$ cat config.mk
export PLATFORM = ihp-sg13g2
export DESIGN_NAME = morse_round_controller
export DESIGN_NICKNAME = d
export VERILOG_FILES = /design/src/rtl/morse_pkg.sv /design/src/rtl/morse_round_timer.sv /design/src/rtl/morse_round_controller.sv
export SDC_FILE = /design/constraint.sdc
export NUM_CORES = 1
export LEC_CHECK = 0
export ABC_AREA = 0
export BUFFER_PORTS_ARGS = -buffer_cell sg13g2_buf_2
export CAP_MARGIN = 20
export CORE_UTILIZATION = 55
export CTS_BUF_LIST = sg13g2_buf_8
export DETAILED_ROUTE_END_ITERATION = 8
export PLACE_DENSITY = 0.83
export REMOVE_ABC_BUFFERS = 1
export SETUP_SLACK_MARGIN = 0.05
export SYNTH_ARGS = -nofsm -noshare
export SYNTH_HDL_FRONTEND = slang
export SYNTH_SLANG_ARGS = --single-unit
$ cat constraint.sdc
create_clock -name clock -period 1.6 [get_ports clock]
set_clock_uncertainty 0.2 [all_clocks]
set_input_delay 0.08 -clock clock [delete_from_list [all_inputs] [get_ports clock]]
set_output_delay 0.08 -clock clock [all_outputs]
set_load 0.005 [all_outputs]
$ cat src/rtl/morse_pkg.sv
// morse_pkg: shared state encoding, morse symbol codes and code width for the morse game
package morse_pkg;
    typedef enum logic [2:0] {
        S_IDLE      = 3'd0,
        S_P1_ENTRY  = 3'd1,
        S_ARM       = 3'd2,
        S_P2_GUESS  = 3'd3,
        S_WIN       = 3'd4,
        S_LOSE      = 3'd5,
        S_GAME_OVER = 3'd6
    } state_t;
    localparam logic [1:0] MORSE_NONE = 2'b00;
    localparam logic [1:0] MORSE_DOT  = 2'b01;
    localparam logic [1:0] MORSE_LINE = 2'b11;
    localparam int CODE_W = 10;
endpackage

$ cat src/rtl/morse_round_timer.sv
// round_timer: 8-bit loadable down-counter that flags expiry on the tick that leaves value 1
module round_timer (
    input  logic       clock,
    input  logic       reset,
    input  logic       load,
    input  logic [7:0] load_value,
    input  logic       tick,
    output logic [7:0] value,
    output logic       expire
);
    assign expire = tick && value == 8'd1;
    always_ff @(posedge clock) begin
        if (reset) value <= '0;
        else if (load) value <= load_value;
        else if (tick && value != '0) value <= value - 8'd1;
    end
endmodule

$ cat src/rtl/morse_round_controller.sv
// morse_round_controller: sequences code entry, guessing, timeout and scoring for the morse game
module morse_round_controller #(
    parameter int CODE_W       = 10,
    parameter int TIME_LIMIT   = 30,
    parameter int MAX_ATTEMPTS = 3,
    parameter int NUM_ROUNDS   = 5
) (
    input  logic              clock,
    input  logic              reset,
    input  logic              start,
    input  logic              tick,
    input  logic              p1_done,
    input  logic [CODE_W-1:0] p1_code,
    input  logic              p2_complete,
    input  logic              p2_error,
    output logic              p1_enable,
    output logic              p2_enable,
    output logic              p2_clear,
    output logic [CODE_W-1:0] target_code,
    output logic [7:0]        time_left,
    output logic [1:0]        attempts_left,
    output logic [3:0]        round,
    output logic [3:0]        score_p1,
    output logic [3:0]        score_p2,
    output logic [2:0]        state,
    output logic              game_over
);
    import morse_pkg::*;
    state_t cur, nxt;
    logic guess, win_ev, err_ev, fatal_err, tick_ev, expire, lose_ev, new_game;
    assign guess     = cur == S_P2_GUESS;
    assign win_ev    = guess && p2_complete;
    assign err_ev    = guess && !p2_complete && p2_error;
    assign fatal_err = err_ev && attempts_left == 2'd1;
    // a fatal error ends the round, so the same-cycle tick must not also count
    assign tick_ev   = guess && !p2_complete && !fatal_err && tick;
    assign lose_ev   = fatal_err || expire;
    assign new_game  = (cur == S_IDLE || cur == S_GAME_OVER) && start;
    assign state     = cur;
    round_timer u_timer (
        .clock(clock),
        .reset(reset),
        .load(cur == S_ARM),
        .load_value(8'(TIME_LIMIT)),
        .tick(tick_ev),
        .value(time_left),
        .expire(expire)
    );
    always_comb begin
        nxt = cur;
        case (cur)
            S_IDLE:       nxt = start ? S_P1_ENTRY : S_IDLE;
            S_P1_ENTRY:   nxt = (p1_done && p1_code != '0) ? S_ARM : S_P1_ENTRY;
            S_ARM:        nxt = S_P2_GUESS;
            S_P2_GUESS:   nxt = win_ev ? S_WIN : lose_ev ? S_LOSE : S_P2_GUESS;
            S_WIN, S_LOSE: nxt = !start ? cur : (round == 4'(NUM_ROUNDS)) ? S_GAME_OVER : S_P1_ENTRY;
            S_GAME_OVER:  nxt = start ? S_P1_ENTRY : S_GAME_OVER;
            default:      nxt = S_IDLE;
        endcase
    end
    always_ff @(posedge clock) begin
        if (reset) begin
            cur           <= S_IDLE;
            p1_enable     <= 1'b0;
            p2_enable     <= 1'b0;
            p2_clear      <= 1'b0;
            game_over     <= 1'b0;
            target_code   <= '0;
            attempts_left <= '0;
            round         <= '0;
            score_p1      <= '0;
            score_p2      <= '0;
        end else begin
            cur       <= nxt;
            p1_enable <= nxt == S_P1_ENTRY;
            p2_enable <= nxt == S_P2_GUESS;
            p2_clear  <= nxt == S_ARM || (err_ev && !fatal_err);
            game_over <= nxt == S_GAME_OVER;
            if (cur == S_P1_ENTRY && nxt == S_ARM) target_code <= p1_code;
            if (cur == S_ARM) attempts_left <= 2'(MAX_ATTEMPTS);
            else if (err_ev && attempts_left != '0) attempts_left <= attempts_left - 2'd1;
            if (new_game) begin
                round    <= '0;
                score_p1 <= '0;
                score_p2 <= '0;
            end
            if (win_ev || lose_ev) round <= round + 4'd1;
            if (win_ev && score_p2 != 4'hF) score_p2 <= score_p2 + 4'd1;
            if (!win_ev && lose_ev && score_p1 != 4'hF) score_p1 <= score_p1 + 4'd1;
        end
    end
endmodule

# --- Word level (Yosys, flattened, before mapping) ---
# Cells that the tools add are included.
totals:
  word_cells: 82
  output_inout_bits: 39
  inputBits: 17
  ff_bits: 39
classes:
  addsub: 5
  n_reduce_logical: 34
  mux: 16
  eq_ne: 15
ops:
  columns: ["operator", "count"]
  rows:
  - ["case mux 3 bit (6 select lines)", 1]
  - ["logical AND 1 bit", 16]
  - ["two-way mux 4 bit", 4]
  - ["two-way mux 3 bit", 5]
  - ["adder 4 x 1 -> 4 bit, second input constant", 3]
  - ["== test 3 x 2 -> 1 bit, second input constant", 4]
  - ["== test 3 bit, second input constant", 4]
  - ["nonzero test 2 bit", 6]
  - ["two-way mux 5 bit", 2]
  - ["nonzero test 10 bit", 1]
  - ["== test 8 x 1 -> 1 bit, second input constant", 1]
  - ["!= test 4 bit, second input constant", 2]
  - ["nonzero test 8 bit", 1]
  - ["subtractor 8 x 1 -> 8 bit, second input constant", 1]
  - ["== test 3 x 1 -> 1 bit, second input constant", 2]
  - ["two-way mux 2 bit", 3]
  - ["== test 4 x 3 -> 1 bit, second input constant", 1]
  - ["logical OR 1 bit", 4]
  - ["OR reduction 2 bit", 2]
  - ["logical NOT 1 bit", 3]
  - ["logical NOT 3 bit", 1]
  - ["== test 2 x 1 -> 1 bit, second input constant", 1]
  - ["subtractor 2 x 1 -> 2 bit, second input constant", 1]
  - ["two-way mux 1 bit", 1]

# --- Logic depth before layout (Yosys ltp) ---
# Gate-level depths: netlist of run 1.
logic_depth:
  ltp_word: 14
  depth_mapped: 8
  mapped_depth_nobuf: 5

# --- By module ---
# Synthesis of run 1 repeated with hierarchy kept, for this count alone.
hier_totals:
  cells_unflattened: 274
  hier_area_um2: 4265.6
modules_own_cells:
  columns: ["module", "cells_per_inst", "n_inst", "seq_area_each_um2", "area_each_um2"]
  rows:
  - ["morse_round_controller", 211, 1, 1518.7, 3356.6]
  - ["round_timer", 63, 1, 391.9, 909.0]

# --- Worst setup path before layout of run 1 ---
# Ideal clock, no wire load.
synth_path:
  path_kind: "flip-flop to flip-flop"
  start: "register cur[1], in the netlist state[1]"
  end: "register u_timer.value[2]"
  slack_ns: 0.261
  t_arrival_ns: 1.012
  required_ns: 1.274
  setup_ns: 0.126
  n_path_buf: 2
  period_less_slack_ns: 1.339
  path_stages_with_launch: 8
  cell_sequence: "dfrbpq_1 > nor2b_2 > buf_8 > nand4_1 > buf_2 > or4_1 > xor2_1 > a21oi_1"
synth_via:
  elab_chain_len: 9
  word_cells_on_any_way: 11
  cone_classes: "2 x eq/ne; 1 x mux; 8 x reduce/logical"
synth_rtl:
  columns: ["item", "line", "rtl"]
  rows:
  - ["start, declared", "morse_round_controller.sv:29", "state_t cur, nxt;"]
  - ["start signal, assigned", "morse_round_controller.sv:74", "cur <= nxt;"]
  - ["== test 3 x 2 -> 1 bit", "morse_round_controller.sv:31", "assign guess = cur == S_P2_GUESS;"]
  - ["logical AND 1 bit", "morse_round_controller.sv:33, morse_round_controller.sv:36", null]
  - ["logical AND 1 bit", "morse_round_controller.sv:33", "assign err_ev = guess && !p2_complete && p2_error;"]
  - ["logical AND 1 bit", "morse_round_controller.sv:34", "assign fatal_err = err_ev && attempts_left == 2'd1;"]
  - ["logical NOT 1 bit", "morse_round_controller.sv:36", "assign tick_ev = guess && !p2_complete && !fatal_err && tick;"]
  - ["logical AND 1 bit (2 in series)", "morse_round_controller.sv:36", null]
  - ["logical AND 1 bit", "morse_round_timer.sv:15", "else if (tick && value != '0) value <= value - 8'd1;"]
  - ["nonzero test 2 bit (no line)", null, null]
  - ["end signal, assigned", "morse_round_timer.sv:14", "else if (load) value <= load_value;"]
  - ["end signal, assigned", "morse_round_timer.sv:15", null]
  - ["end, declared", "morse_round_timer.sv:8", "output logic [7:0] value,"]
# Parallel ways exist; a longest one is shown, timed or not.
# A chain may end at the register's enable or synchronous reset.

# --- Worst setup path in the final report of run 1 ---
layout_path:
  start: "register u_timer.value[3]"
  end: "register p1_enable"
layout_via:
  elab_chain_len: 7
layout_rtl:
  columns: ["item", "line", "rtl"]
  rows:
  - ["== test 8 x 1 -> 1 bit", "morse_round_timer.sv:11", "assign expire = tick && value == 8'd1;"]
  - ["logical AND 1 bit", "morse_round_timer.sv:11", null]
  - ["logical OR 1 bit", "morse_round_controller.sv:37", "assign lose_ev = fatal_err || expire;"]
  - ["two-way mux 3 bit (2 in series)", "morse_round_controller.sv:55", "S_P2_GUESS: nxt = win_ev ? S_WIN : lose_ev ? S_LOSE : S_P2_GUESS;"]
  - ["case mux 3 bit (6 select lines)", "morse_round_controller.sv:51", "case (cur)"]
  - ["== test 3 x 1 -> 1 bit", "morse_round_controller.sv:75", "p1_enable <= nxt == S_P1_ENTRY;"]
  - ["end signal, assigned", "morse_round_controller.sv:64", "p1_enable <= 1'b0;"]
  - ["end signal, assigned", "morse_round_controller.sv:75", null]
  - ["end, declared", "morse_round_controller.sv:16", "output logic p1_enable,"]
# No other way between the ends.

==> parameters.txt, run 1 <==
Parameter                              Value

STA
  Pins over their fanout limit ... 0
  Max-slew headroom at the worst pin ... 90.3%
  Min Clock Period, post-route ... roughly 1500 ps
  Final Cycle Share ... roughly 93%
  Maximum achievable frequency ... about 0.67 GHz
  Setup repair after global routing missed its margin ... false
  Final Hold Vio Count ... 0
  Worst hold slack across all endpoints ... 26.9 ps
  Number of slew-limit violations in the final report ... 0
  Final setup violation count ... 0
  Total negative setup slack ... 0 ps
  Worst Tran Pin Value ... 244 ps

Critical path
  Slack of the worst reg-to-reg path ... about 110 ps
  Startpoint kind of the worst setup timing path ... flip-flop
  Number of buffer and inverter stages on the critical path ... 0
  Dominant delay contributor by cell family on the critical path ... simple AND/OR/NAND/NOR gates
  Worst path most repeated cell ... sg13g2_nor4_2
  Category of the most critical setup path ... reg -> reg
  Critical-path cell list ... nor4_2 -> and2_1 -> a221oi_1 -> or4_1 -> nor4_2
  Crit path depth ... 5
  Highest-delay cell along the critical path ... sg13g2_or4_1
  Slowest stage delay, CP ... roughly 250 ps
  Data arrival time of the critical path ... ~1300 ps
  Critical path endpoint ... p1_enable
  RR Endpoint ... p1_enable
  Worst reg-to-reg path cell count ... 5
  Beginning of the worst register-to-register path ... u_timer.value[3]
  Launch point of the critical path ... u_timer.value[3]
  Required time reported for the critical path endpoint ... about 1400 ps
  Kind of capture point of the worst setup path ... flip-flop
  Largest driver fanout on the critical path ... 5

Final layout
  Fraction of layout cells with a size suffix above 1 ... 21.3%
  Total number of nets in the final design ... about 370
  Fillers ... approximately 300
  Filler-free cell count of the finished design ... around 350
  Final standard cell area without fillers ... about 0.0051 mm²
  Area occupied by multi-input gates ... between 0.0015 and 0.002 mm²
  Share of the core filled with cells ... 76.7%
  Number of antenna repair diodes ... 0
  Combined flip-flop and latch cell area ... 0.00191 mm²
  Commonest non-fill, non-tap cell in the layout ... sg13g2_buf_2
  Commonest cells after routing, fill and taps aside ... sg13g2_buf_2, sg13g2_dfrbpq_1, sg13g2_tiehi, sg13g2_nor2b_1, sg13g2_buf_1
  Area Overhead vs Synth ... 32.1%

Clock network
  Buffer cell driving the clock tree root ... sg13g2_buf_8
  Register clock-pin slew on the reported worst setup and hold paths ... about 30 ps
  Sink Count ... 39
  CTS tree ... done
  Cts bufs inserted ... 9
  H-tree depth ... 3
  Maximum buffer depth of the clock tree ... 2
  Clock latency on the worst-skew pair ... around 170 ps

Synth
  Largest area contributor in the synthesized netlist ... sg13g2_dfrbpq_1
  Sequential-to-total area share from yosys stat ... roughly 50%
  Area share of the largest cell type after synthesis ... 49.9%
  Synth unique cells ... 34
  Gate Count Post-Synth ... between 200 and 250
  Synth top area cells ... sg13g2_dfrbpq_1, sg13g2_mux2_1, sg13g2_nor2b_1
  Synthesized area ... ~0.0038 mm²
  Predominant post-synthesis flop cell ... sg13g2_dfrbpq_1
  Synthesis Warnings ... 1
  Mean post-synth cell area ... roughly 17 µm²
  Synth Register Bits ... 39

Routing
  Vias/cell ... about 5.4
  First drt pass iteration count ... 4
  Residual DRC count ... 0
  Routed length per placed instance ... 21.5 µm
  Total number of vias ... around 1900
  Residual antenna-violating net count after detailed routing ... 0
  Number of DRC markers in iteration 0 ... 58
  Sum of routed wire length over all layers ... roughly 7500 µm

Place
  Count of port buffers added during placement ... 55
  Estimated wirelength of the detail-placed design ... ~5700 µm
  Count of placed standard cells including taps ... 322
  Placed cell areas ... 0.00460 mm²
  Placer Congestion ... slightly above 0.5

Floorplan
  Cell Rows ... 21
  TAP cells ... 0
  I/O pins ... 56
  Die span in x ... 118 µm
  Overall die area ... approximately 0.014 mm²
  Vertical extent of the die ... 118 µm
  Core footprint ... roughly 0.0066 mm²
  Initial core utilization ... around three fifths

Global route
  Global-route wire length before repair ... roughly 12000 µm
  Antenna violations before repair ... 0
  GR Util All Layers ... ~7.5%
  Largest net degree at the start of global routing ... 9
  Via count of the first global-routing pass ... 1852
  Global route total overflow ... 0

Status
  Run status ... finished clean

Min path
  Classification of the worst-slack hold path ... in -> reg

Power and ir drop
  Leakage ... 128 nW
  PwrDens ... 468 mW/mm²
  Peak supply drop ... just under 5000 µV

Job
  Total of max-cap violations ... 0
==> kinds of logic (layout without fill, tap and decap cells) <==
group	after synthesis	in the layout	synth area share (%)
simple gates	106	106	27.2
flops	39	39	49.9
xor+xnor	9	9	3.41
buf+inv	19	106	4.55
compound gates	39	39	10.0
mux	10	10	4.74
other cells	1	39	0.190
==> cells in the mapped netlist, types with 4 or more instances <==
cell type and number:
sg13g2_nand2b_1 8, sg13g2_or4_1 4, sg13g2_nor3_1 4, sg13g2_nor4_1 6, sg13g2_nand2_1 10, sg13g2_mux2_1 10, sg13g2_nand3_1 14, sg13g2_dfrbpq_1 39
sg13g2_inv_1 8, sg13g2_and2_1 9, sg13g2_xnor2_1 6, sg13g2_nor2_1 9, sg13g2_o21ai_1 16, sg13g2_buf_1 5, sg13g2_or2_1 5, sg13g2_a21oi_1 15
sg13g2_nor2b_1 19
==> cell type report <==
| class | count | share of cell area, % |
|---|---|---|
| tie cells | 39 | 5.60 |
| clock inverters | 1 | 0.108 |
| clock buffers | 9 | 4.20 |
| flip-flops and latches | 39 | 37.8 |
| inverters | 8 | 0.861 |
| repair buffers | 88 | 17.0 |
| multi-input cells | 164 | 34.5 |
==> report_power, final <==
part	switching [mW]	total [mW]	internal (mW)
clock network	0.241	0.655	0.414
registers	0.0262	1.41	1.39
logic	0.144	0.298	0.154
total	0.411	2.37	1.96
==> state kept, by name, indices dropped and copies added, names as in the netlist <==
name and cells:
attempts_left 2, game_over 1, p1_enable 1, p2_clear 1, p2_enable 1, round 4, score_p1 4, score_p2 4
state 3, target_code 10, u_timer.value 8
==> tightest hold or removal path, stage by stage <==
cell            delay [ps]
sg13g2_buf_2            70
sg13g2_nand3_1          60
sg13g2_o21ai_1          70
sg13g2_nor2b_1          80
==> per-stage QoR <==
| step | setup slack (ps) | total power, mW |
|---|---|---|
| after global placement | 150 | 1.69 |
| final | 110 | 2.37 |
| after detailed placement | 113 | 1.69 |
| after CTS | 98.6 | 2.37 |
| after floorplan | 59.2 | 1.58 |
| after global routing | 37.3 | 2.46 |
==> routing by layer <==
layer   global-route usage [%]  wire length, µm  vias up
Metal1                       -                -     1026
Metal2                    20.7             4360      813
Metal3                    10.6             2940       26
Metal4                       0              179        0
Metal5                       0                0        -
==> worst min-delay path by stage <==
stage / slack [ps] / end / cells past startpoint / start
4_1_cts: 10 / p2_clear / 4 / p1_done
3_5_place_dp: 50 / target_code[3] / 2 / reset
2_1_floorplan: -70 / attempts_left[0] / 1 / reset
6_report: 30 / p2_clear / 4 / p1_done
5_1_grt: 60 / p2_clear / 4 / p1_done
3_3_place_gp: 50 / target_code[3] / 2 / reset
==> repair_timing <==
| item | in CTS | in global routing |
|---|---|---|
| setup buffers | 0 | 4 |
| endpoints found under the hold margin | 12 | 0 |
| hold buffers | 12 | 0 |
| resized for setup | 0 | 5 |
| setup endpoints to repair | 0 | 16 |
Note: power is estimated with default switching activity, not from simulation.
==> run 2, diff against run 1 <==
--- a/config.mk
+++ b/config.mk
@@ -11,7 +11,7 @@
 export CORE_UTILIZATION = 55
 export CTS_BUF_LIST = sg13g2_buf_8
 export DETAILED_ROUTE_END_ITERATION = 8
-export PLACE_DENSITY = 0.83
+export PLACE_DENSITY = 0.93
 export REMOVE_ABC_BUFFERS = 1
 export SETUP_SLACK_MARGIN = 0.05
 export SYNTH_ARGS = -nofsm -noshare
==> run 2 against run 1 <==
Cell count shrank 0.29%. Core utilization shrank 0.22 points. First-iteration DRC count grew 47%. Sequential power is essentially flat. Worst setup slack lost 38 ps. Critical path type unchanged. Critical endpoint is now score_p1[2]. Critical path depth grew 1. Largest cell class unchanged.
==> parameters.txt, run 2 (synthesis gave the netlist of run 1 again) <==
Parameter                              Value

Status
  Run status ... finished clean

Job
  Total of max-cap violations ... 0 (unchanged)

Place
  Count of port buffers added during placement ... 55 (unchanged)
  Estimated wirelength of the detail-placed design ... 6030 µm (+6.0%)
  Placer Congestion ... 0.506 (-0.69%)
  Placed cell areas ... 0.00459 mm² (about the same)
  Count of placed standard cells including taps ... 320 (-0.62%)
  Post-Place Worst Slack ... 42.2 ps (-71.1 ps)

Global route
  Global-route wire length before repair ... 12400 µm (+5.7%)
  Antenna violations before repair ... 0 (unchanged)
  Global route total overflow ... 0 (unchanged)
  GR Util All Layers ... 8.00% (+0.51 points)
  Via count of the first global-routing pass ... 1932 (+4.3%)
  Largest net degree at the start of global routing ... 9 (unchanged)

Power and ir drop
  Clock group share of total power ... 27.6% (about the same)
  PwrDens ... 470 mW/mm² (+0.43%)
  Leakage ... 128 nW (+0.66%)
  NetSw ... 416 µW (+1.1%)
  Final Total Pwr ... 2.37 mW (+0.14%)
  Share of total power in combinational logic ... 12.6% (about the same)
  Share of power burned in registers ... 59.8% (about the same)
  Internal Dissipation ... 1.96 mW (about the same)
  Switching share of total power ... 17.5% (+0.16 points)
  Peak supply drop ... 7200 µV (+49%)

Routing
  First drt pass iteration count ... 4 (unchanged)
  Vias/cell ... 5.42 (+1.1%)
  Residual antenna-violating net count after detailed routing ... 0 (unchanged)
  Sum of routed wire length over all layers ... 7770 µm (+3.8%)
  Number of DRC markers in iteration 0 ... 85 (+47%)
  Total number of vias ... 1881 (+0.86%)
  Residual DRC count ... 0 (unchanged)
  Routed length per placed instance ... 22.4 µm (+4.1%)

Min path
  Startpoint of the tightest hold check path ... start
  Classification of the worst-slack hold path ... in -> reg

Clock network
  Cts bufs inserted ... 9 (unchanged)
  CTS tree ... done
  Clock latency on the worst-skew pair ... 170 ps (about the same)
  Maximum buffer depth of the clock tree ... 2 (unchanged)
  Buffer cell driving the clock tree root ... sg13g2_buf_8
  H-tree depth ... 3 (unchanged)
  Register clock-pin slew on the reported worst setup and hold paths ... 30 ps (about the same)
  Sink Count ... 39 (unchanged)

Floorplan
  Vertical extent of the die ... 118 µm (unchanged)
  I/O pins ... 56 (unchanged)
  Core footprint ... 0.00659 mm² (unchanged)
  Die span in x ... 118 µm (unchanged)
  Cell Rows ... 21 (unchanged)
  Initial core utilization ... 58.1% (unchanged)
  Overall die area ... 0.0140 mm² (unchanged)
  TAP cells ... 0 (unchanged)

Final layout
  Combined flip-flop and latch cell area ... 0.00191 mm² (unchanged)
  Number of antenna repair diodes ... 0 (unchanged)
  Fraction of layout cells with a size suffix above 1 ... 21.6% (+0.35 points)
  Final standard cell area without fillers ... 0.00504 mm² (-0.29%)
  Largest register by flop count ... target_code
  Area occupied by multi-input gates ... 0.00174 mm² (unchanged)
  Registers with the most flip-flops ... target_code: 10 flops, u_timer.value: 8 flops
  Max FFs per register ... 10 (unchanged)
  Fillers ... 293 (-0.68%)
  Total number of nets in the final design ... 365 (-0.27%)
  Commonest cells after routing, fill and taps aside ... sg13g2_buf_2, sg13g2_dfrbpq_1, sg13g2_tiehi, sg13g2_nor2b_1
  Area Overhead vs Synth ... 31.8%
  Filler-free cell count of the finished design ... 347 (-0.29%)
  Commonest non-fill, non-tap cell in the layout ... sg13g2_buf_2

STA
  Min Clock Period, post-route ... 1530 ps (+37.8 ps)
  Final Cycle Share ... 95.5% (+2.4 points)
  Final setup violation count ... 0 (unchanged)
  Setup repair after global routing missed its margin ... true
  Pins over their fanout limit ... 0 (unchanged)
  Final Hold Vio Count ... 0 (unchanged)
  Max-slew headroom at the worst pin ... 90.4% (+0.17 points)
  Worst Tran Pin Value ... 240 ps (-4.20 ps)
  Number of slew-limit violations in the final report ... 0 (unchanged)
  Maximum achievable frequency ... 0.654 GHz (-2.5%)
  Worst setup margin ... 71.8 ps (-37.8 ps)

Critical path
  Kind of capture point of the worst setup path ... flip-flop
  Data arrival time of the critical path ... 1360 ps (+50 ps)
  Required time reported for the critical path endpoint ... 1430 ps (about the same)
  Launch point of the critical path ... state[1]
  Startpoint kind of the worst setup timing path ... flip-flop
  Category of the most critical setup path ... reg -> reg
  Largest driver fanout on the critical path ... 8 (+3)
  Beginning of the worst register-to-register path ... state[1]
run 2: metal layers:
layer	global-route usage, %	up-vias	wire length (µm)
Metal3	10.6	53	2960
Metal2	22.4	804	4420
Metal4	0.542	3	375
Metal1	-	1021	-
Metal5	0	-	23
run 2: area by class of cell:
type / count / share of cell area [%]
tie: 39 / 5.61
timing repair buffer: 87 / 16.8
inverter: 8 / 0.863
clock buffer: 9 / 4.21
sequential: 39 / 37.9
clock inverter: 1 / 0.108
multi-input combinational: 164 / 34.6
run 2: per-stage QoR:
| stage | util, % | hold slack (ps) | TNS [ps] |
|---|---|---|---|
| 2_1_floorplan | - | -67.3 | 0 |
| 5_1_grt | 76.5 | 13.8 | -22.9 |
| 3_3_place_gp | 69.7 | 36.7 | 0 |
| 3_5_place_dp | 69.7 | 40.5 | 0 |
| 4_1_cts | 75.8 | 1.12 | 0 |
| 6_report | 76.5 | 11.8 | 0 |
run 2: power groups by stage:
stage | registers [mW] | clock network [mW] | logic, mW
6_report | 1.42 | 0.654 | 0.299
3_3_place_gp | 1.43 | 0 | 0.262
5_1_grt | 1.42 | 0.710 | 0.331
3_5_place_dp | 1.43 | 0 | 0.273
4_1_cts | 1.42 | 0.668 | 0.291
2_1_floorplan | 1.43 | 0 | 0.156
run 2: final timing paths:
kind | end | slack [ps] | cells after the start
setup / recovery | score_p1[2] | 70 | 6
hold / removal | game_over | 10 | 4
setup reg to reg | score_p1[2] | 70 | 6
hold reg to reg | u_timer.value[7] | 100 | 2
run 2: what timing repair did:
| action | in CTS | in global routing |
|---|---|---|
| endpoints found under the hold margin | 10 | 0 |
| pin swaps | 1 | 3 |
| setup endpoints to repair | 1 | 17 |
| hold buffers | 11 | 0 |
| setup buffers | 1 | 5 |
| resized for setup | 0 | 2 |
run 2: worst max-delay path, stage by stage (launching register included):
cell and delay [ps]:
sg13g2_dfrbpq_1 260, sg13g2_nor2b_2 200, sg13g2_buf_1 120, sg13g2_and4_1 170, sg13g2_a22oi_1 150, sg13g2_or2_1 180
sg13g2_o21ai_1 120
==> run 3, diff against run 2 <==
--- a/config.mk
+++ b/config.mk
@@ -8,10 +8,10 @@
 export ABC_AREA = 0
 export BUFFER_PORTS_ARGS = -buffer_cell sg13g2_buf_2
 export CAP_MARGIN = 20
-export CORE_UTILIZATION = 55
+export CORE_UTILIZATION = 50
 export CTS_BUF_LIST = sg13g2_buf_8
 export DETAILED_ROUTE_END_ITERATION = 8
-export PLACE_DENSITY = 0.93
+export PLACE_DENSITY = 0.89
 export REMOVE_ABC_BUFFERS = 1
 export SETUP_SLACK_MARGIN = 0.05
 export SYNTH_ARGS = -nofsm -noshare
==> constraint.sdc (replaced) <==
create_clock -name clock -period 1.3 [get_ports clock]
set_clock_uncertainty 0.2 [all_clocks]
set_input_delay 0.065 -clock clock [delete_from_list [all_inputs] [get_ports clock]]
set_output_delay 0.065 -clock clock [all_outputs]
set_load 0.005 [all_outputs]
==> run 3 against run 2 <==
The flow now finishes with violations (setup timing). Combinational power rose by 84%. Hold slack lost 1.3 ps. Die area is 7.0% higher. Critical path type unchanged. Largest cell class unchanged.
==> parameters.txt, run 3 (synthesis gave the netlist of run 1 again) <==
Parameter                              Value

Place
  Placed cell areas ... 0.00484 mm² (+5.4%)
  Count of port buffers added during placement ... 55 (unchanged)
  Post-Place Worst Slack ... -113 ps (-155 ps)
  Placer Congestion ... 0.506 (about the same)
  Estimated wirelength of the detail-placed design ... 6100 µm (+1.1%)
  Count of placed standard cells including taps ... 354 (+11%)

Final layout
  Registers with the most flip-flops ... target_code: 10 flops, u_timer.value: 8 flops
  Filler-free cell count of the finished design ... 400 (+15%)
  Fillers ... 279 (-4.8%)
  Final standard cell area without fillers ... 0.00561 mm² (+11%)
  Total number of nets in the final design ... 418 (+15%)
  Fraction of layout cells with a size suffix above 1 ... 27.0% (+5.4 points)
  Number of antenna repair diodes ... 0 (unchanged)
  Commonest non-fill, non-tap cell in the layout ... sg13g2_buf_2
  Area Overhead vs Synth ... 46.5%
  Area occupied by multi-input gates ... 0.00182 mm² (+4.2%)
  Combined flip-flop and latch cell area ... 0.00192 mm² (+0.48%)
  Commonest cells after routing, fill and taps aside ... sg13g2_buf_2, sg13g2_buf_1, sg13g2_tiehi, sg13g2_dfrbpq_1, sg13g2_o21ai_1
  Max FFs per register ... 10 (unchanged)
  Largest register by flop count ... target_code

Critical path
  Largest driver fanout on the critical path ... 6 (-2)
  Required time reported for the critical path endpoint ... 1140 ps (-290 ps)
  Highest-delay cell along the critical path ... sg13g2_dfrbpq_2
  Category of the most critical setup path ... reg -> reg
  Dominant delay contributor by cell family on the critical path ... buffers and inverters
  Worst path most repeated cell ... sg13g2_buf_2
  Slowest stage delay, CP ... 190 ps (-70 ps)
  Data arrival time of the critical path ... 1290 ps (-70 ps)
  Number of buffer and inverter stages on the critical path ... 3 (+2)
  Kind of capture point of the worst setup path ... flip-flop
  Critical-path cell list ... nor2b_2 -> buf_2 -> nand4_1 -> buf_2 -> buf_1 -> nor3_2 -> xnor2_1 -> a21oi_1
  Startpoint kind of the worst setup timing path ... flip-flop

Clock network
  Buffer cell driving the clock tree root ... sg13g2_buf_8
  CTS tree ... done
  Sink Count ... 39 (unchanged)
  Cts bufs inserted ... 9 (unchanged)
  Register clock-pin slew on the reported worst setup and hold paths ... 30 ps (about the same)
  H-tree depth ... 3 (unchanged)
  Maximum buffer depth of the clock tree ... 2 (unchanged)
  Clock latency on the worst-skew pair ... 170 ps (about the same)

Floorplan
  Core footprint ... 0.00722 mm² (+9.6%)
  Overall die area ... 0.0150 mm² (+7.0%)
  Cell Rows ... 22 (+4.8%)
  I/O pins ... 56 (unchanged)
  Initial core utilization ... 53.0% (-5.1 points)
  TAP cells ... 0 (unchanged)
  Die span in x ... 123 µm (+3.4%)
  Vertical extent of the die ... 123 µm (+3.4%)

Power and ir drop
  Leakage ... 147 nW (+14%)
  Peak supply drop ... 10600 µV (+47%)
  Share of total power in combinational logic ... 17.7% (+5.1 points)
  NetSw ... 594 µW (+43%)
  Switching share of total power ... 19.1% (+1.6 points)
  Clock group share of total power ... 26.5% (-1.1 points)
  Share of power burned in registers ... 55.8% (-4.0 points)
  Internal Dissipation ... 2.51 mW (+29%)
  Final Total Pwr ... 3.11 mW (+31%)
  PwrDens ... 554 mW/mm² (+18%)

Global route
  Largest net degree at the start of global routing ... 9 (unchanged)
  Via count of the first global-routing pass ... 2126 (+10%)
  Antenna violations before repair ... 0 (unchanged)
  Metal2 usage ... 23.7% (+1.3 points)
  Metal3 GRT Util ... 10.3% (-0.29 points)
  Top Usage Layer GRT ... Metal2
  Metal4 usage ... 0.399% (-0.14 points)
  Global-route wire length before repair ... 13800 µm (+12%)
  Global route total overflow ... 0 (unchanged)
  GR Util All Layers ... 8.16% (+0.16 points)

Routing
  First drt pass iteration count ... 4 (unchanged)
  Sum of routed wire length over all layers ... 9920 µm (+28%)
  Residual DRC count ... 0 (unchanged)
  Residual antenna-violating net count after detailed routing ... 0 (unchanged)
  Number of DRC markers in iteration 0 ... 229 (+170%)
  Routed length per placed instance ... 24.8 µm (+11%)
  Vias/cell ... 5.83 (+7.5%)
  Total number of vias ... 2330 (+24%)

STA
  Final setup violation count ... 34 (+34)
  Setup repair after global routing missed its margin ... true
  Max-slew headroom at the worst pin ... 92.2% (+1.7 points)
  Final Cycle Share ... 111% (+15 points)
  Maximum achievable frequency ... 0.693 GHz (+5.9%)
  Pins over their fanout limit ... 0 (unchanged)
  Worst Tran Pin Value ... 197 ps (-43.4 ps)
  Worst setup margin ... -143 ps (-215 ps)
  Final Hold Vio Count ... 0 (unchanged)
  Min Clock Period, post-route ... 1440 ps (-85.2 ps)
  Number of slew-limit violations in the final report ... 0 (unchanged)

Status
  Run status ... finished, violations left
  Violations in the final reports ... setup timing

Job
  Total of max-cap violations ... 0 (unchanged)

Min path
  Classification of the worst-slack hold path ... in -> reg
==> run 3: cell types whose count changed in the layout (fill, tap and decap cells not counted), sizes merged <==
cell	change
buf	+52
dlygate4sd3	+1
==> run 3: worst paths after layout <==
path                            startpoint          endpoint  slack (ps)  cells after the start
worst max-delay path              state[1]  u_timer.value[3]        -140                      8
worst min-delay path                 reset    target_code[1]          10                      3
worst max register to register    state[1]  u_timer.value[3]        -140                      8
worst min register to register    round[3]          round[3]         150                      2
==> run 3: area by class of cell <==
type / instances / area share (%)
Inverter: 8 / 0.809
Tie cell: 39 / 5.05
Clock buffer: 9 / 3.78
Sequential cell: 39 / 34.2
Timing Repair Buffer: 140 / 23.7
Clock inverter: 1 / 0.0970
Multi-Input combinational cell: 164 / 32.4
==> run 3: per-layer routing <==
| layer | part of all wire, % | routed length [µm] | vias up |
|---|---|---|---|
| Metal1 | - | - | 1131 |
| Metal2 | 54 | 5340 | 1037 |
| Metal3 | 36 | 3560 | 162 |
| Metal4 | 10 | 1020 | 0 |
| Metal5 | 0 | 0 | - |
==> run 3: power by group through the flow <==
stage | combinational (mW) | sequential, mW | clock [mW]
2_1_floorplan | 0.192 | 1.76 | 0
3_3_place_gp | 0.379 | 1.74 | 0
3_5_place_dp | 0.387 | 1.74 | 0
4_1_cts | 0.463 | 1.73 | 0.825
5_1_grt | 0.588 | 1.74 | 0.881
6_report | 0.550 | 1.73 | 0.823
==> run 3: what timing repair did <==
item | 4_1_cts | 5_1_grt
gates resized for setup | 12 | 24
setup buffers | 17 | 8
endpoints found under the setup margin | 31 | 37
hold buffers | 12 | 0
hold endpoints to repair | 12 | 0
cloned | 0 | 0
pin swaps | 19 | 12
==> run 3: stage by stage <==
step / TNS, ps / utilization (%) / hold WS, ps
2_1_floorplan: -4000 / - / -82.3
3_3_place_gp: -168 / 67.0 / 86.4
3_5_place_dp: -1560 / 67.0 / 87.1
4_1_cts: -142 / 75.1 / 8.90
5_1_grt: -4490 / 77.6 / 15.7
6_report: -2440 / 77.6 / 10.6
==> run 3: worst register-to-register path, stage by stage, from the launching register on <==
cell and delay (ps):
sg13g2_dfrbpq_2 190, sg13g2_nor2b_2 130, sg13g2_buf_2 120, sg13g2_nand4_1 100, sg13g2_buf_2 140, sg13g2_buf_1 110
sg13g2_nor3_2 120, sg13g2_xnor2_1 110, sg13g2_a21oi_1 80
